Note: the PDK is modified. The flow below ran on ASAP7 with modified .lib files, in which the cells' delays, pin capacitances and power were randomly rescaled. The results are therefore not those of the original ASAP7. The other PDK files (.lef, .gds, wire RC) are unchanged.

==> src/rtl/fetch_stall_ctrl_pkg.sv <==
// Shared fetch-pipeline definitions: NOP encoding, PC increment and the
// one-hot fetch state encodings used by the stall/flush controller.
package fetch_stall_ctrl_pkg;

  localparam logic [31:0] NOP_INST = 32'h0000_0000;
  localparam logic [31:0] PC_INC   = 32'd4;

  typedef enum logic [2:0] {
    RUN   = 3'b001,
    HOLD  = 3'b010,
    FLUSH = 3'b100
  } state_t;

endpackage

==> src/rtl/fetch_stall_ctrl_stall_watchdog.sv <==
// Counts consecutive honoured stall cycles and forces a release once the
// limit is reached, latching a sticky error flag when it does so.
module stall_watchdog #(
  parameter int MAX_STALL = 4
) (
  input  logic clk,
  input  logic rst,
  input  logic stall_req,
  input  logic clear,
  output logic wd_fire,
  output logic stall_err
);

  if (MAX_STALL < 1 || MAX_STALL > 15) begin : g_bad_max_stall
    $error("stall_watchdog: MAX_STALL must be in 1..15");
  end

  localparam logic [3:0] MAX_CNT = 4'(MAX_STALL);

  logic [3:0] stall_cnt;

  assign wd_fire = stall_req & (stall_cnt == MAX_CNT);

  // A stall cycle is only counted when it is actually honoured as a hold;
  // a branch, a flush cycle, a forced release or a dropped request restart it.
  always_ff @(posedge clk) begin
    if (rst) begin
      stall_cnt <= 4'd0;
      stall_err <= 1'b0;
    end else begin
      if (clear || wd_fire || !stall_req) begin
        stall_cnt <= 4'd0;
      end else if (stall_cnt != MAX_CNT) begin
        stall_cnt <= stall_cnt + 4'd1;
      end
      if (wd_fire && !clear) begin
        stall_err <= 1'b1;
      end
    end
  end

endmodule

==> src/rtl/fetch_stall_ctrl.sv <==
// Fetch-side stall/flush controller: owns the PC and IF/ID register and
// turns hazard-unit stall requests into holds and ID/EX bubbles.
module fetch_stall_ctrl
  import fetch_stall_ctrl_pkg::*;
#(
  parameter logic [31:0] RESET_PC  = 32'h0000_0000,
  parameter int          MAX_STALL = 4,
  parameter logic [31:0] NOP_INST  = fetch_stall_ctrl_pkg::NOP_INST
) (
  input  logic        clk,
  input  logic        rst,
  input  logic        stall,
  input  logic        branch_taken,
  input  logic [31:0] branch_target,
  input  logic [31:0] imem_inst,
  output logic [31:0] pc,
  output logic [31:0] IF_ID_inst,
  output logic [31:0] IF_ID_pc,
  output logic        id_ex_bubble,
  output logic        stall_err
);

  if (MAX_STALL < 1 || MAX_STALL > 15) begin : g_bad_max_stall
    $error("fetch_stall_ctrl: MAX_STALL must be in 1..15");
  end

  state_t state;
  logic   wd_fire;
  logic   wd_clear;
  logic   eff_stall;

  // The NOP sitting in IF/ID during a flush can alias a load-use hazard on
  // r0, so stall requests are not honoured (nor counted) in that cycle.
  assign wd_clear     = branch_taken | (state == FLUSH);
  assign eff_stall    = stall & ~wd_clear & ~wd_fire;
  assign id_ex_bubble = eff_stall & ~rst;

  stall_watchdog #(
    .MAX_STALL(MAX_STALL)
  ) u_watchdog (
    .clk      (clk),
    .rst      (rst),
    .stall_req(stall),
    .clear    (wd_clear),
    .wd_fire  (wd_fire),
    .stall_err(stall_err)
  );

  // Priority: reset, branch redirect, honoured stall, normal advance.
  always_ff @(posedge clk) begin
    if (rst) begin
      state      <= RUN;
      pc         <= RESET_PC;
      IF_ID_inst <= NOP_INST;
      IF_ID_pc   <= 32'd0;
    end else if (branch_taken) begin
      state      <= FLUSH;
      pc         <= branch_target;
      IF_ID_inst <= NOP_INST;
      IF_ID_pc   <= 32'd0;
    end else if (eff_stall) begin
      state      <= HOLD;
    end else begin
      state      <= RUN;
      pc         <= pc + PC_INC;
      IF_ID_inst <= imem_inst;
      IF_ID_pc   <= pc;
    end
  end

endmodule

==> config.mk <==
export PLATFORM = asap7
export DESIGN_NAME = fetch_stall_ctrl
export DESIGN_NICKNAME = d
export VERILOG_FILES = /design/src/rtl/fetch_stall_ctrl_pkg.sv /design/src/rtl/fetch_stall_ctrl_stall_watchdog.sv /design/src/rtl/fetch_stall_ctrl.sv
export SDC_FILE = /design/constraint.sdc
export NUM_CORES = 1
export LEC_CHECK = 0
export BUFFER_PORTS_ARGS = -buffer_cell BUFx2_ASAP7_75t_R
export CORE_UTILIZATION = 45
export CORNER = WC
export DETAILED_ROUTE_END_ITERATION = 6
export PLACE_DENSITY = 0.68
export SLEW_MARGIN = 40
export SYNTH_ARGS = -nofsm -noshare
export SYNTH_HDL_FRONTEND = slang
export SYNTH_HIERARCHICAL = 1
export SYNTH_MINIMUM_KEEP_SIZE = 0
export SYNTH_SLANG_ARGS = --single-unit
export WC_NLDM_LIB_FILES = /design/modified/asap7sc7p5t_AO_RVT_SS_nldm_211120.lib /design/modified/asap7sc7p5t_INVBUF_RVT_SS_nldm_220122.lib /design/modified/asap7sc7p5t_OA_RVT_SS_nldm_211120.lib /design/modified/asap7sc7p5t_SIMPLE_RVT_SS_nldm_211120.lib /design/modified/asap7sc7p5t_SEQ_RVT_SS_nldm_220123.lib
==> constraint.sdc <==
# times in ps, capacitances in fF
create_clock -name clk -period 967 [get_ports clk]
set_input_delay 241.75 -clock clk [delete_from_list [all_inputs] [get_ports clk]]
set_output_delay 241.75 -clock clk [all_outputs]
set_load 1 [all_outputs]
==> asap7_excerpts/config.mk <==
# Some lines of asap7/config.mk
# A value set with ?= is a default, which the design's own settings replace.
export DONT_USE_CELLS          = *x1p*_ASAP7* *xp*_ASAP7*
export DONT_USE_CELLS          += SDF* ICG*
export PLACE_DENSITY ?= 0.60
export MIN_ROUTING_LAYER       ?= M2
export MIN_CLK_ROUTING_LAYER   ?= M4
export MAX_ROUTING_LAYER       ?= M7
==> asap7_excerpts/tech.lef <==
# Some lines of asap7/lef/asap7_tech_1x_201209.lef
LAYER M1
  TYPE ROUTING ;
  DIRECTION VERTICAL ;
  PITCH 0.036 ;
  WIDTH 0.018 ;
END M1
LAYER M2
  TYPE ROUTING ;
  DIRECTION HORIZONTAL ;
  WIDTH 0.018 ;
  PITCH 0.045 0.036 ;
END M2
LAYER M3
  TYPE ROUTING ;
  DIRECTION VERTICAL ;
  PITCH 0.036 ;
  WIDTH 0.018 ;
END M3
LAYER M4
  TYPE ROUTING ;
  DIRECTION HORIZONTAL ;
  PITCH 0.048 ;
  WIDTH 0.024 ;
END M4
LAYER M5
  TYPE ROUTING ;
  DIRECTION VERTICAL ;
  PITCH 0.048 ;
  WIDTH 0.024 ;
END M5
LAYER M6
  TYPE ROUTING ;
  DIRECTION HORIZONTAL ;
  PITCH 0.064 ;
  WIDTH 0.032 ;
END M6
LAYER M7
  TYPE ROUTING ;
  DIRECTION VERTICAL ;
  PITCH 0.064 ;
  WIDTH 0.032 ;
  TYPE ROUTING ;
  DIRECTION VERTICAL ;
END M7
# Some lines of asap7/lef/asap7sc7p5t_28_R_1x_220121a.lef
SITE asap7sc7p5t
  CLASS CORE ;
  SIZE 0.054 BY 0.270 ;
END asap7sc7p5t
==> asap7_excerpts/setRC.tcl <==
# Some lines of asap7/setRC.tcl
# kohm/um and fF/um, for estimates until the routed wires are extracted.
set_layer_rc -layer M2 -resistance 4.62311E-02 -capacitance 1.84542E-01
set_layer_rc -layer M3 -resistance 3.63251E-02 -capacitance 1.53955E-01
set_layer_rc -layer M4 -resistance 2.03083E-02 -capacitance 1.89434E-01
set_layer_rc -layer M5 -resistance 1.93005E-02 -capacitance 1.71593E-01
set_layer_rc -layer M6 -resistance 1.18619E-02 -capacitance 1.76146E-01
set_layer_rc -layer M7 -resistance 1.25311E-02 -capacitance 1.47030E-01
set_wire_rc -signal -resistance 3.23151E-02 -capacitance 1.73323E-01
set_wire_rc -clock -resistance 5.13971E-02 -capacitance 1.44549E-01
==> asap7_excerpts/modified/cells.lib <==
/* modified .lib: these are not the original PDK's values */
/* An excerpt, not the whole library; the values are the modified ones that the flow read. It holds,
   for a selection of cell families, the type with the most total area after synthesis. It also
   covers part of the worst setup path after layout. Delay tables are given for some arcs of that
   path, cut to the rows and columns near its slews and loads. The other tables are samples, cut to
   their first index points. All files have the units and conditions of the first. Other cells,
   attributes and tables are omitted. */
/* /design/modified/asap7sc7p5t_AO_RVT_SS_nldm_211120.lib (modified) */
library (asap7sc7p5t_AO_RVT_SS_nldm_211120) {
  delay_model : table_lookup;
  capacitive_load_unit (1,ff);
  leakage_power_unit : "1pW";
  time_unit : "1ps";
  voltage_unit : "1V";
  input_threshold_pct_fall : 50;
  input_threshold_pct_rise : 50;
  nom_voltage : 0.63;
  output_threshold_pct_fall : 50;
  output_threshold_pct_rise : 50;
  slew_lower_threshold_pct_fall : 10;
  slew_lower_threshold_pct_rise : 10;
  slew_upper_threshold_pct_fall : 90;
  slew_upper_threshold_pct_rise : 90;
  lu_table_template (delay_template_7x7_x1) {
    variable_1 : input_net_transition;
    variable_2 : total_output_net_capacitance;
  }
  cell (AO21x1_ASAP7_75t_R) {
    area : 0.08748;
    leakage_power () {
      value : 1196.68;
    }
    pin (Y) {
      direction : output;
      function : "(A1 * A2) + (B)";
      timing () {
        related_pin : "A1";
        timing_sense : positive_unate;
        timing_type : combinational;
        cell_rise (delay_template_7x7_x1) {
          index_1 ("5, 10, 20");
          index_2 ("0.72, 1.44, 2.88");
          values ( \
            "37.0409, 44.923, 59.4448", \
            "38.9364, 46.8231, 61.3428", \
            "42.6025, 50.4378, 64.9623" \
          );
        }
      }
    }
    pin (A1) {
      direction : input;
      capacitance : 0.463055;
      rise_capacitance : 0.463055;
      fall_capacitance : 0.456354;
    }
    pin (A2) {
      direction : input;
      capacitance : 0.475427;
      rise_capacitance : 0.475213;
      fall_capacitance : 0.475427;
    }
    pin (B) {
      direction : input;
      capacitance : 0.476227;
      rise_capacitance : 0.472807;
      fall_capacitance : 0.476227;
    }
  }
}
/* /design/modified/asap7sc7p5t_INVBUF_RVT_SS_nldm_220122.lib (modified) */
library (asap7sc7p5t_INVBUF_RVT_SS_nldm_211120) {
  lu_table_template (delay_template_7x7_x1) {
    variable_1 : input_net_transition;
    variable_2 : total_output_net_capacitance;
  }
  power_lut_template (power_template_7x7_x1) {
    variable_1 : input_transition_time;
    variable_2 : total_output_net_capacitance;
  }
  cell (BUFx2_ASAP7_75t_R) {
    area : 0.0729;
    leakage_power () {
      value : 716.642;
    }
    pin (Y) {
      direction : output;
      function : "A";
      timing () {
        related_pin : "A";
        timing_sense : positive_unate;
        timing_type : combinational;
        cell_rise (delay_template_7x7_x1) {
          index_1 ("40, 80, 160");
          index_2 ("1.44, 2.88, 5.76");
          values ( \
            "46.6115, 53.3348, 65.6265", \
            "59.5547, 66.4674, 78.9201", \
            "77.3821, 84.7176, 97.2651" \
          );
        }
      }
      internal_power () {
        related_pin : "A";
        rise_power (power_template_7x7_x1) {
          index_1 ("5, 10");
          index_2 ("1.44, 2.88, 5.76");
          values ( \
            "0.0848991, 0.088766, 0.0917922", \
            "0.0837254, 0.0874628, 0.0905212" \
          );
        }
      }
    }
    pin (A) {
      direction : input;
      capacitance : 0.400135;
      rise_capacitance : 0.400135;
      fall_capacitance : 0.400036;
    }
  }
  cell (INVx1_ASAP7_75t_R) {
    area : 0.04374;
    leakage_power () {
      value : 466.724;
    }
    pin (Y) {
      direction : output;
      function : "!A";
      timing () {
        related_pin : "A";
        timing_sense : negative_unate;
        timing_type : combinational;
        cell_rise (delay_template_7x7_x1) {
          index_1 ("10, 20, 40");
          index_2 ("0.72, 1.44, 2.88, 5.76");
          values ( \
            "10.4179, 14.6183, 22.8651, 39.2495", \
            "13.5369, 17.8256, 26.0909, 42.456", \
            "17.9493, 23.8753, 32.8462, 49.2587" \
          );
        }
      }
    }
    pin (A) {
      direction : input;
      capacitance : 0.665581;
      rise_capacitance : 0.665581;
      fall_capacitance : 0.664829;
    }
  }
}
/* /design/modified/asap7sc7p5t_OA_RVT_SS_nldm_211120.lib (modified) */
library (asap7sc7p5t_OA_RVT_SS_nldm_211120) {
  lu_table_template (delay_template_7x7_x1) {
    variable_1 : input_net_transition;
    variable_2 : total_output_net_capacitance;
  }
  power_lut_template (power_template_7x7_x1) {
    variable_1 : input_transition_time;
    variable_2 : total_output_net_capacitance;
  }
  cell (OA211x2_ASAP7_75t_R) {
    area : 0.11664;
    leakage_power () {
      value : 1683.54;
    }
    pin (Y) {
      direction : output;
      function : "(A1 * B * C) + (A2 * B * C)";
      timing () {
        related_pin : "A1";
        timing_sense : positive_unate;
        timing_type : combinational;
        cell_rise (delay_template_7x7_x1) {
          index_1 ("5, 10, 20");
          index_2 ("1.44, 2.88");
          values ( \
            "40.4823, 47.4635", \
            "41.9669, 48.931", \
            "45.1355, 52.1199" \
          );
        }
      }
      internal_power () {
        related_pin : "C";
        when : "(!A1 * A2 * B)";
        rise_power (power_template_7x7_x1) {
          index_1 ("5, 10");
          index_2 ("1.44, 2.88, 5.76");
          values ( \
            "0.113921, 0.116907, 0.121151", \
            "0.113386, 0.11638, 0.120664" \
          );
        }
      }
    }
    pin (A1) {
      direction : input;
      capacitance : 0.429892;
      rise_capacitance : 0.427551;
      fall_capacitance : 0.429892;
    }
    pin (A2) {
      direction : input;
      capacitance : 0.457333;
      rise_capacitance : 0.457333;
      fall_capacitance : 0.456905;
    }
    pin (B) {
      direction : input;
      capacitance : 0.346695;
      rise_capacitance : 0.346695;
      fall_capacitance : 0.341938;
    }
    pin (C) {
      direction : input;
      capacitance : 0.356398;
      rise_capacitance : 0.356398;
      fall_capacitance : 0.349856;
    }
  }
}
/* /design/modified/asap7sc7p5t_SIMPLE_RVT_SS_nldm_211120.lib (modified) */
library (asap7sc7p5t_SIMPLE_RVT_SS_nldm_211120) {
  lu_table_template (delay_template_7x7_x1) {
    variable_1 : input_net_transition;
    variable_2 : total_output_net_capacitance;
  }
  cell (AND2x2_ASAP7_75t_R) {
    area : 0.08748;
    leakage_power () {
      value : 1061.48;
    }
    pin (Y) {
      direction : output;
      function : "(A * B)";
      timing () {
        related_pin : "B";
        timing_sense : positive_unate;
        timing_type : combinational;
        cell_rise (delay_template_7x7_x1) {
          index_1 ("10, 20, 40");
          index_2 ("5.76, 11.52, 23.04, 46.08");
          values ( \
            "50.741, 71.9198, 113.436, 196.141", \
            "54.3693, 75.5038, 117.052, 199.799", \
            "61.3659, 82.4898, 124.083, 206.963" \
          );
        }
      }
    }
    pin (A) {
      direction : input;
      capacitance : 0.416171;
      rise_capacitance : 0.416171;
      fall_capacitance : 0.406553;
    }
    pin (B) {
      direction : input;
      capacitance : 0.456061;
      rise_capacitance : 0.455596;
      fall_capacitance : 0.456061;
    }
  }
  cell (AND3x1_ASAP7_75t_R) {
    area : 0.08748;
    pin (Y) {
      direction : output;
      function : "(A * B * C)";
      timing () {
        related_pin : "C";
        timing_sense : positive_unate;
        timing_type : combinational;
        cell_rise (delay_template_7x7_x1) {
          index_1 ("80, 160, 320");
          index_2 ("1.44, 2.88");
          values ( \
            "59.8071, 71.5621", \
            "70.5719, 82.5551", \
            "86.1172, 98.7905" \
          );
        }
      }
    }
    pin (A) {
      direction : input;
      capacitance : 0.510261;
      rise_capacitance : 0.508753;
      fall_capacitance : 0.510261;
    }
    pin (B) {
      direction : input;
      capacitance : 0.475354;
      rise_capacitance : 0.475354;
      fall_capacitance : 0.466845;
    }
    pin (C) {
      direction : input;
      capacitance : 0.474619;
      rise_capacitance : 0.474619;
      fall_capacitance : 0.464466;
    }
  }
  cell (AND4x1_ASAP7_75t_R) {
    area : 0.10206;
    pin (Y) {
      direction : output;
      function : "(A * B * C * D)";
      timing () {
        related_pin : "C";
        timing_sense : positive_unate;
        timing_type : combinational;
        cell_fall (delay_template_7x7_x1) {
          index_1 ("20, 40, 80");
          index_2 ("0.72, 1.44");
          values ( \
            "31.3394, 35.911", \
            "38.6839, 43.2814", \
            "48.8484, 53.7253" \
          );
        }
      }
    }
    pin (A) {
      direction : input;
      capacitance : 0.514347;
      rise_capacitance : 0.513735;
      fall_capacitance : 0.514347;
    }
    pin (B) {
      direction : input;
      capacitance : 0.475175;
      rise_capacitance : 0.475175;
      fall_capacitance : 0.466983;
    }
    pin (C) {
      direction : input;
      capacitance : 0.471797;
      rise_capacitance : 0.471797;
      fall_capacitance : 0.46218;
    }
    pin (D) {
      direction : input;
      capacitance : 0.489627;
      rise_capacitance : 0.489627;
      fall_capacitance : 0.478766;
    }
  }
  cell (NAND2x1_ASAP7_75t_R) {
    area : 0.08748;
    leakage_power () {
      value : 387.562;
    }
    pin (Y) {
      direction : output;
      function : "(!A) + (!B)";
      timing () {
        related_pin : "A";
        timing_sense : negative_unate;
        timing_type : combinational;
        cell_rise (delay_template_7x7_x1) {
          index_1 ("5, 10, 20");
          index_2 ("0.72, 1.44");
          values ( \
            "18.4174, 24.2573", \
            "20.4404, 26.3304", \
            "24.7931, 30.6474" \
          );
        }
      }
    }
    pin (A) {
      direction : input;
      capacitance : 1.04514;
      rise_capacitance : 1.04514;
      fall_capacitance : 1.00843;
    }
    pin (B) {
      direction : input;
      capacitance : 1.04462;
      rise_capacitance : 1.04452;
      fall_capacitance : 1.04462;
    }
  }
  cell (NOR3x1_ASAP7_75t_R) {
    area : 0.16038;
    leakage_power () {
      value : 1317.02;
    }
    pin (Y) {
      direction : output;
      function : "(!A * !B * !C)";
      timing () {
        related_pin : "A";
        timing_sense : negative_unate;
        timing_type : combinational;
        cell_rise (delay_template_7x7_x1) {
          index_1 ("5, 10, 20");
          index_2 ("0.72, 1.44");
          values ( \
            "14.5911, 19.6472", \
            "15.7101, 20.821", \
            "18.4407, 23.4099" \
          );
        }
      }
    }
    pin (A) {
      direction : input;
      capacitance : 0.964587;
      rise_capacitance : 0.964587;
      fall_capacitance : 0.960921;
    }
    pin (B) {
      direction : input;
      capacitance : 0.935025;
      rise_capacitance : 0.906992;
      fall_capacitance : 0.935025;
    }
    pin (C) {
      direction : input;
      capacitance : 0.899831;
      rise_capacitance : 0.866307;
      fall_capacitance : 0.899831;
    }
  }
  cell (OR3x1_ASAP7_75t_R) {
    area : 0.08748;
    leakage_power () {
      value : 492.713;
    }
    pin (Y) {
      direction : output;
      function : "(A) + (B) + (C)";
      timing () {
        related_pin : "A";
        timing_sense : positive_unate;
        timing_type : combinational;
        cell_rise (delay_template_7x7_x1) {
          index_1 ("5, 10");
          index_2 ("0.72, 1.44, 2.88");
          values ( \
            "17.1332, 21.4737, 29.7909", \
            "18.6864, 23.0482, 31.4046" \
          );
        }
      }
    }
    pin (A) {
      direction : input;
      capacitance : 0.565654;
      rise_capacitance : 0.565654;
      fall_capacitance : 0.564892;
    }
    pin (B) {
      direction : input;
      capacitance : 0.52623;
      rise_capacitance : 0.519438;
      fall_capacitance : 0.52623;
    }
    pin (C) {
      direction : input;
      capacitance : 0.526767;
      rise_capacitance : 0.517565;
      fall_capacitance : 0.526767;
    }
  }
  cell (XNOR2x1_ASAP7_75t_R) {
    area : 0.17496;
    leakage_power () {
      value : 1761.52;
    }
    pin (Y) {
      direction : output;
      function : "(A * B) + (!A * !B)";
      timing () {
        related_pin : "A";
        timing_sense : positive_unate;
        timing_type : combinational;
        when : "B";
        cell_rise (delay_template_7x7_x1) {
          index_1 ("5, 10, 20");
          index_2 ("0.72, 1.44");
          values ( \
            "38.387, 43.0123", \
            "40.3383, 44.8563", \
            "45.0076, 49.359" \
          );
        }
      }
    }
    pin (A) {
      direction : input;
      capacitance : 1.29558;
      rise_capacitance : 1.28447;
      fall_capacitance : 1.29558;
    }
    pin (B) {
      direction : input;
      capacitance : 1.30379;
      rise_capacitance : 1.29843;
      fall_capacitance : 1.30379;
    }
  }
}
/* /design/modified/asap7sc7p5t_SEQ_RVT_SS_nldm_220123.lib (modified) */
library (asap7sc7p5t_SEQ_RVT_SS_nldm_220123) {
  lu_table_template (delay_template_7x7) {
    variable_1 : input_net_transition;
    variable_2 : total_output_net_capacitance;
  }
  power_lut_template (passive_power_template_7x1) {
    variable_1 : input_transition_time;
  }
  cell (DFFHQNx1_ASAP7_75t_R) {
    area : 0.2916;
    leakage_power () {
      value : 1164.85;
    }
    pin (QN) {
      direction : output;
      function : "IQN";
      timing () {
        related_pin : "CLK";
        timing_sense : non_unate;
        timing_type : rising_edge;
        cell_fall (delay_template_7x7) {
          index_1 ("40, 80");
          index_2 ("1.44, 2.88, 5.76, 11.52");
          values ( \
            "102.037, 116.954, 138.678, 174.24", \
            "114.156, 129.066, 150.788, 186.363" \
          );
        }
      }
    }
    pin (CLK) {
      direction : input;
      capacitance : 0.410907;
      rise_capacitance : 0.410842;
      fall_capacitance : 0.410907;
      internal_power () {
        when : "(!D * !QN)";
        fall_power (passive_power_template_7x1) {
          index_1 ("5, 10, 20");
          values ( \
            "0.379094, 0.377327, 0.373886" \
          );
        }
      }
    }
    pin (D) {
      direction : input;
      capacitance : 0.482748;
      rise_capacitance : 0.482748;
      fall_capacitance : 0.477164;
    }
    ff (IQN,IQNN) {
      clocked_on : "CLK";
      next_state : "!D";
    }
  }
}
The following results are with the modified .lib, not the original.
=== Cells and area after synthesis, for the excerpt's cell types ===
{| class="wikitable"
|+ Instances and area
! cell !! count !! area of all instances (um2)
|-
| DFFHQNx1 || 104 || 30.326
|-
| OA211x2 || 80 || 9.331
|-
| BUFx2 || 121 || 8.821
|-
| INVx1 || 114 || 4.986
|-
| AO21x1 || 52 || 4.549
|-
| OR3x1 || 44 || 3.849
|-
| AND2x2 || 16 || 1.400
|-
| NOR3x1 || 8 || 1.283
|-
| NAND2x1 || 9 || 0.787
|-
| AND3x1 || 6 || 0.525
|-
| AND4x1 || 3 || 0.306
|-
| XNOR2x1 || 1 || 0.175
|-
| types not in the excerpt (21) || 119 || 14.376
|-
| all cells || 677 || 80.715
|}

=== Slew, load and delay along the final worst setup path ===
Loads are pin plus wire capacitance. Wire resistance can move a delay away from a plain table lookup.

* Path type: reg2out
* Launch clock arrival: 122.9 ps

{| class="wikitable"
|+ Arcs
! cell !! timing arc !! edge in and out !! wire delay to the input (ps) !! input slew (ps) !! output load (fF) !! arc delay (ps)
|-
| DFFHQNx1 || CLK -> QN || rise -> fall || 0.0 || 55.1 || 3.46 || 125.8
|-
| AND4x1 || C -> Y || fall -> fall || 0.2 || 70.1 || 1.27 || 50.0
|-
| AND2x2 || B -> Y || fall -> fall || 0.1 || 21.9 || 0.71 || 35.8
|-
| INVx1 || A -> Y || fall -> rise || 0.1 || 13.4 || 2.15 || 19.8
|-
| AND2x2 || B -> Y || rise -> rise || 0.1 || 31.7 || 11.67 || 79.1
|-
| AND3x1 || C -> Y || rise -> rise || 0.5 || 104.9 || 1.98 || 67.6
|-
| BUFx2 || A -> Y || rise -> rise || 0.1 || 44.5 || 1.85 || 49.9
|}

* Data arrival time: 552.3 ps
* Data required time: 725.2 ps
* Path slack: 173.0 ps

The following results are with the modified .lib, not the original.
==> results.json <==
{
  "final_design_area_no_fill_um2": 89.5,
  "drive_above_1_share": 0.454,
  "final_net_count": 809,
  "slew-limit-headroom": 0.452,
  "routedLengthm2_um": 720,
  "tritoncts": "built",
  "dominantRegCellSynth": "DFFHQNx1_ASAP7_75t_R",
  "mappedNetlistArea_um2": 80.7,
  "maxCapViolCount": 0,
  "path_max_fanout": 16,
  "core_area_um2": 176,
  "final_min_period_over_clock_period": 0.821,
  "worstRegToRegCells": 9,
  "design.portCount": 166,
  "first_global_vias": 5739,
  "worstPathArrival_ps": 552,
  "layout-area-overhead-vs-synth_pct": 10.9,
  "worst_hold_path.num_cells": 1,
  "timing.fmax_mhz": 1260,
  "drcViolationCount": 0,
  "min_path_type": "flip-flop to flip-flop",
  "firstDrtPassIters": 4,
  "wire_length_on_m4_um": 197,
  "unrepaired_setup_endpoints_after_global_routing": "no",
  "grt_overflow": 0,
  "cts-root-to-sink-buffers": 2,
  "worst_skew_pair.late_latency_ps": 124,
  "cts_h_tree_depth": 3,
  "power_density_nw_per_um2": 1900,
  "worstReg2RegEnd": "pc[4]",
  "synthArstFlopShare": 0,
  "clockRootBuffer": "BUFx4_ASAP7_75t_R",
  "cts.hold.buffers_added": 0,
  "mostFrequentLayoutCells": "BUFx2_ASAP7_75t_R (165), INVx1_ASAP7_75t_R (113), DFFHQNx1_ASAP7_75t_R (104)",
  "critical_path.reg2reg.startpoint": "u_watchdog/stall_cnt[2]",
  "finalWeightedCongestion": 0.570,
  "route.vias.total": 6203,
  "postRouteAntennaNets": 0,
  "grt_max_degree": 43,
  "period_minus_slack_ps": 794,
  "synth-warning-count": 33,
  "grtUsageTotal": 0.0937,
  "status": "completed",
  "floorplan.initialDensity": 0.457,
  "worst_hold_path.endpoint": "IF_ID_pc[18]",
  "place_hpwl_um": 1350,
  "detail_route.vias_per_cell": 7.35,
  "drt_iter0_drc": 102,
  "vdd.ir_drop.worst_v": 0.000582,
  "row_count": 49,
  "hold_start": "IF_ID_pc[18]",
  "insertedDiodeCount": 0,
  "post-cts-setup-buffers": 0,
  "syn-num-nets": 745,
  "cellLeakagePower_nw": 563,
  "die_height_um": 15.4,
  "r2r_slack_ps": 310,
  "synthesis.instances": 677,
  "synth_seq_cells": 104,
  "fp.dieArea_um2": 237,
  "hold_viol": 0,
  "crit_required_ps": 725,
  "crit_path_start_kind": "flip-flop",
  "grt_first_pass_wirelength_um": 2920,
  "syn-mean-instance-area_um2": 0.119,
  "path_clk_slew_ps": 55,
  "wire_length_on_m3_um": 832,
  "layout.cells.most_common": "BUFx2_ASAP7_75t_R",
  "wl_per_cell_um": 2.20,
  "postLayoutCoreUtil": 0.507,
  "post_synth_main_area_contributors": "DFFHQNx1_ASAP7_75t_R (38%), OA211x2_ASAP7_75t_R (12%), BUFx2_ASAP7_75t_R (11%)",
  "synth.yosys.seq_area_share": 0.376,
  "clock_sink_count": 104,
  "die_x_extent_um": 15.4,
  "criticalPathCategory": "flip-flop to primary output",
  "setup_viol_count_final": 0,
  "yosysTopAreaCellShare": 0.376,
  "worst_setup_path_end_kind": "primary output",
  "final.setup_skew_ps": 8.66,
  "wirelength_um": 1860,
  "totalNegativeSetupSlack_ps": 0,
  "cts_buffers": 9,
  "post_synth_num_cell_types": 33,
  "timing_worst_slew_pin_value_ps": 175,
  "dpl-instance-area_um2": 88.1,
  "io_buffers": 165,
  "timing.final.max_slew_violations": 0,
  "cts_resized": 0,
  "synth_top_area_cell": "DFFHQNx1_ASAP7_75t_R"
}
## layer usage
layer  part of all wire  global-route usage
M2                 0.39               0.218
M3                 0.45               0.172
M4                 0.11              0.0274
M5                0.059              0.0427
M6                    0                   0
M7                    0                   0
## layout make-up
type                    instances  area [um2]
multi-input cells             335        36.2
repair buffers                177        13.7
clock buffers                   9       0.919
flip-flops and latches        104        30.3
well taps                      98        2.86
clock inverters                 7       0.496
inverters                     114        5.02
fillers                       935        87.0
## critical path: stages, from the launching register on
cell,delay (ps)
DFFHQNx1_ASAP7_75t_R,126
AND4x1_ASAP7_75t_R,50
AND2x2_ASAP7_75t_R,36
INVx1_ASAP7_75t_R,20
AND2x2_ASAP7_75t_R,79
AND3x1_ASAP7_75t_R,68
BUFx2_ASAP7_75t_R,50
## how the worst max path moves through the flow
| stage | endpoint | slack, ps | startpoint | cells past startpoint |
|---|---|---|---|---|
| 6_report | id_ex_bubble | 173 | u_watchdog/stall_cnt[0] | 6 |
| 5_1_grt | id_ex_bubble | 149 | u_watchdog/stall_cnt[0] | 6 |
| 4_1_cts | id_ex_bubble | 172 | u_watchdog/stall_cnt[0] | 6 |
| 3_5_place_dp | id_ex_bubble | 187 | stall | 6 |
| 3_3_place_gp | id_ex_bubble | 191 | stall | 6 |
| 2_1_floorplan | id_ex_bubble | 263 | stall | 6 |
## synthesized netlist by cell type (all sizes together) (8+ instances only)
library cell	count
AND2	17
AO21	52
AO32	9
AOI21	9
BUF	124
DFFHQN	104
INV	114
NAND2	9
NOR2	10
NOR3	8
OA21	33
OA211	80
OR3	44
OR4	15
## stage by stage
step	setup slack, ps	hold slack (ps)	power [W]	cells
finish	173	111	0.000170	844
floorplan	263	105	0.000123	677
CTS	172	110	0.000171	844
global placement	191	110	0.000131	826
detailed placement	187	110	0.000131	828
global route	149	114	0.000176	844
## cell families (layout without fill, tap and decap cells)
| kind of cell | Yosys count | count (layout) | synth area share |
|---|---|---|---|
| and+or+nand+nor | 123 | 123 | 0.146 |
| buffers and inverters | 238 | 307 | 0.176 |
| xor gates and xnor gates | 2 | 2 | 0.00415 |
| DFF | 104 | 104 | 0.376 |
| AOI/OAI and AO/OA | 210 | 210 | 0.298 |
## registers in the layout, summed over array words and instances, names as in the netlist
signal                count
IF_ID_inst               32
IF_ID_pc                 32
u_watchdog/stall_err      1
pc                       32
state                     3
u_watchdog/stall_cnt      4
## power breakdown
part / internal [W] / switching, W / total, W / leakage, nW
clock: 0.0000102 / 0.0000321 / 0.0000423 / 10.3
combinational: 0.0000153 / 0.0000186 / 0.0000344 / 448
sequential: 0.0000890 / 0.00000420 / 0.0000933 / 104
(Power assumes the default switching activity.)
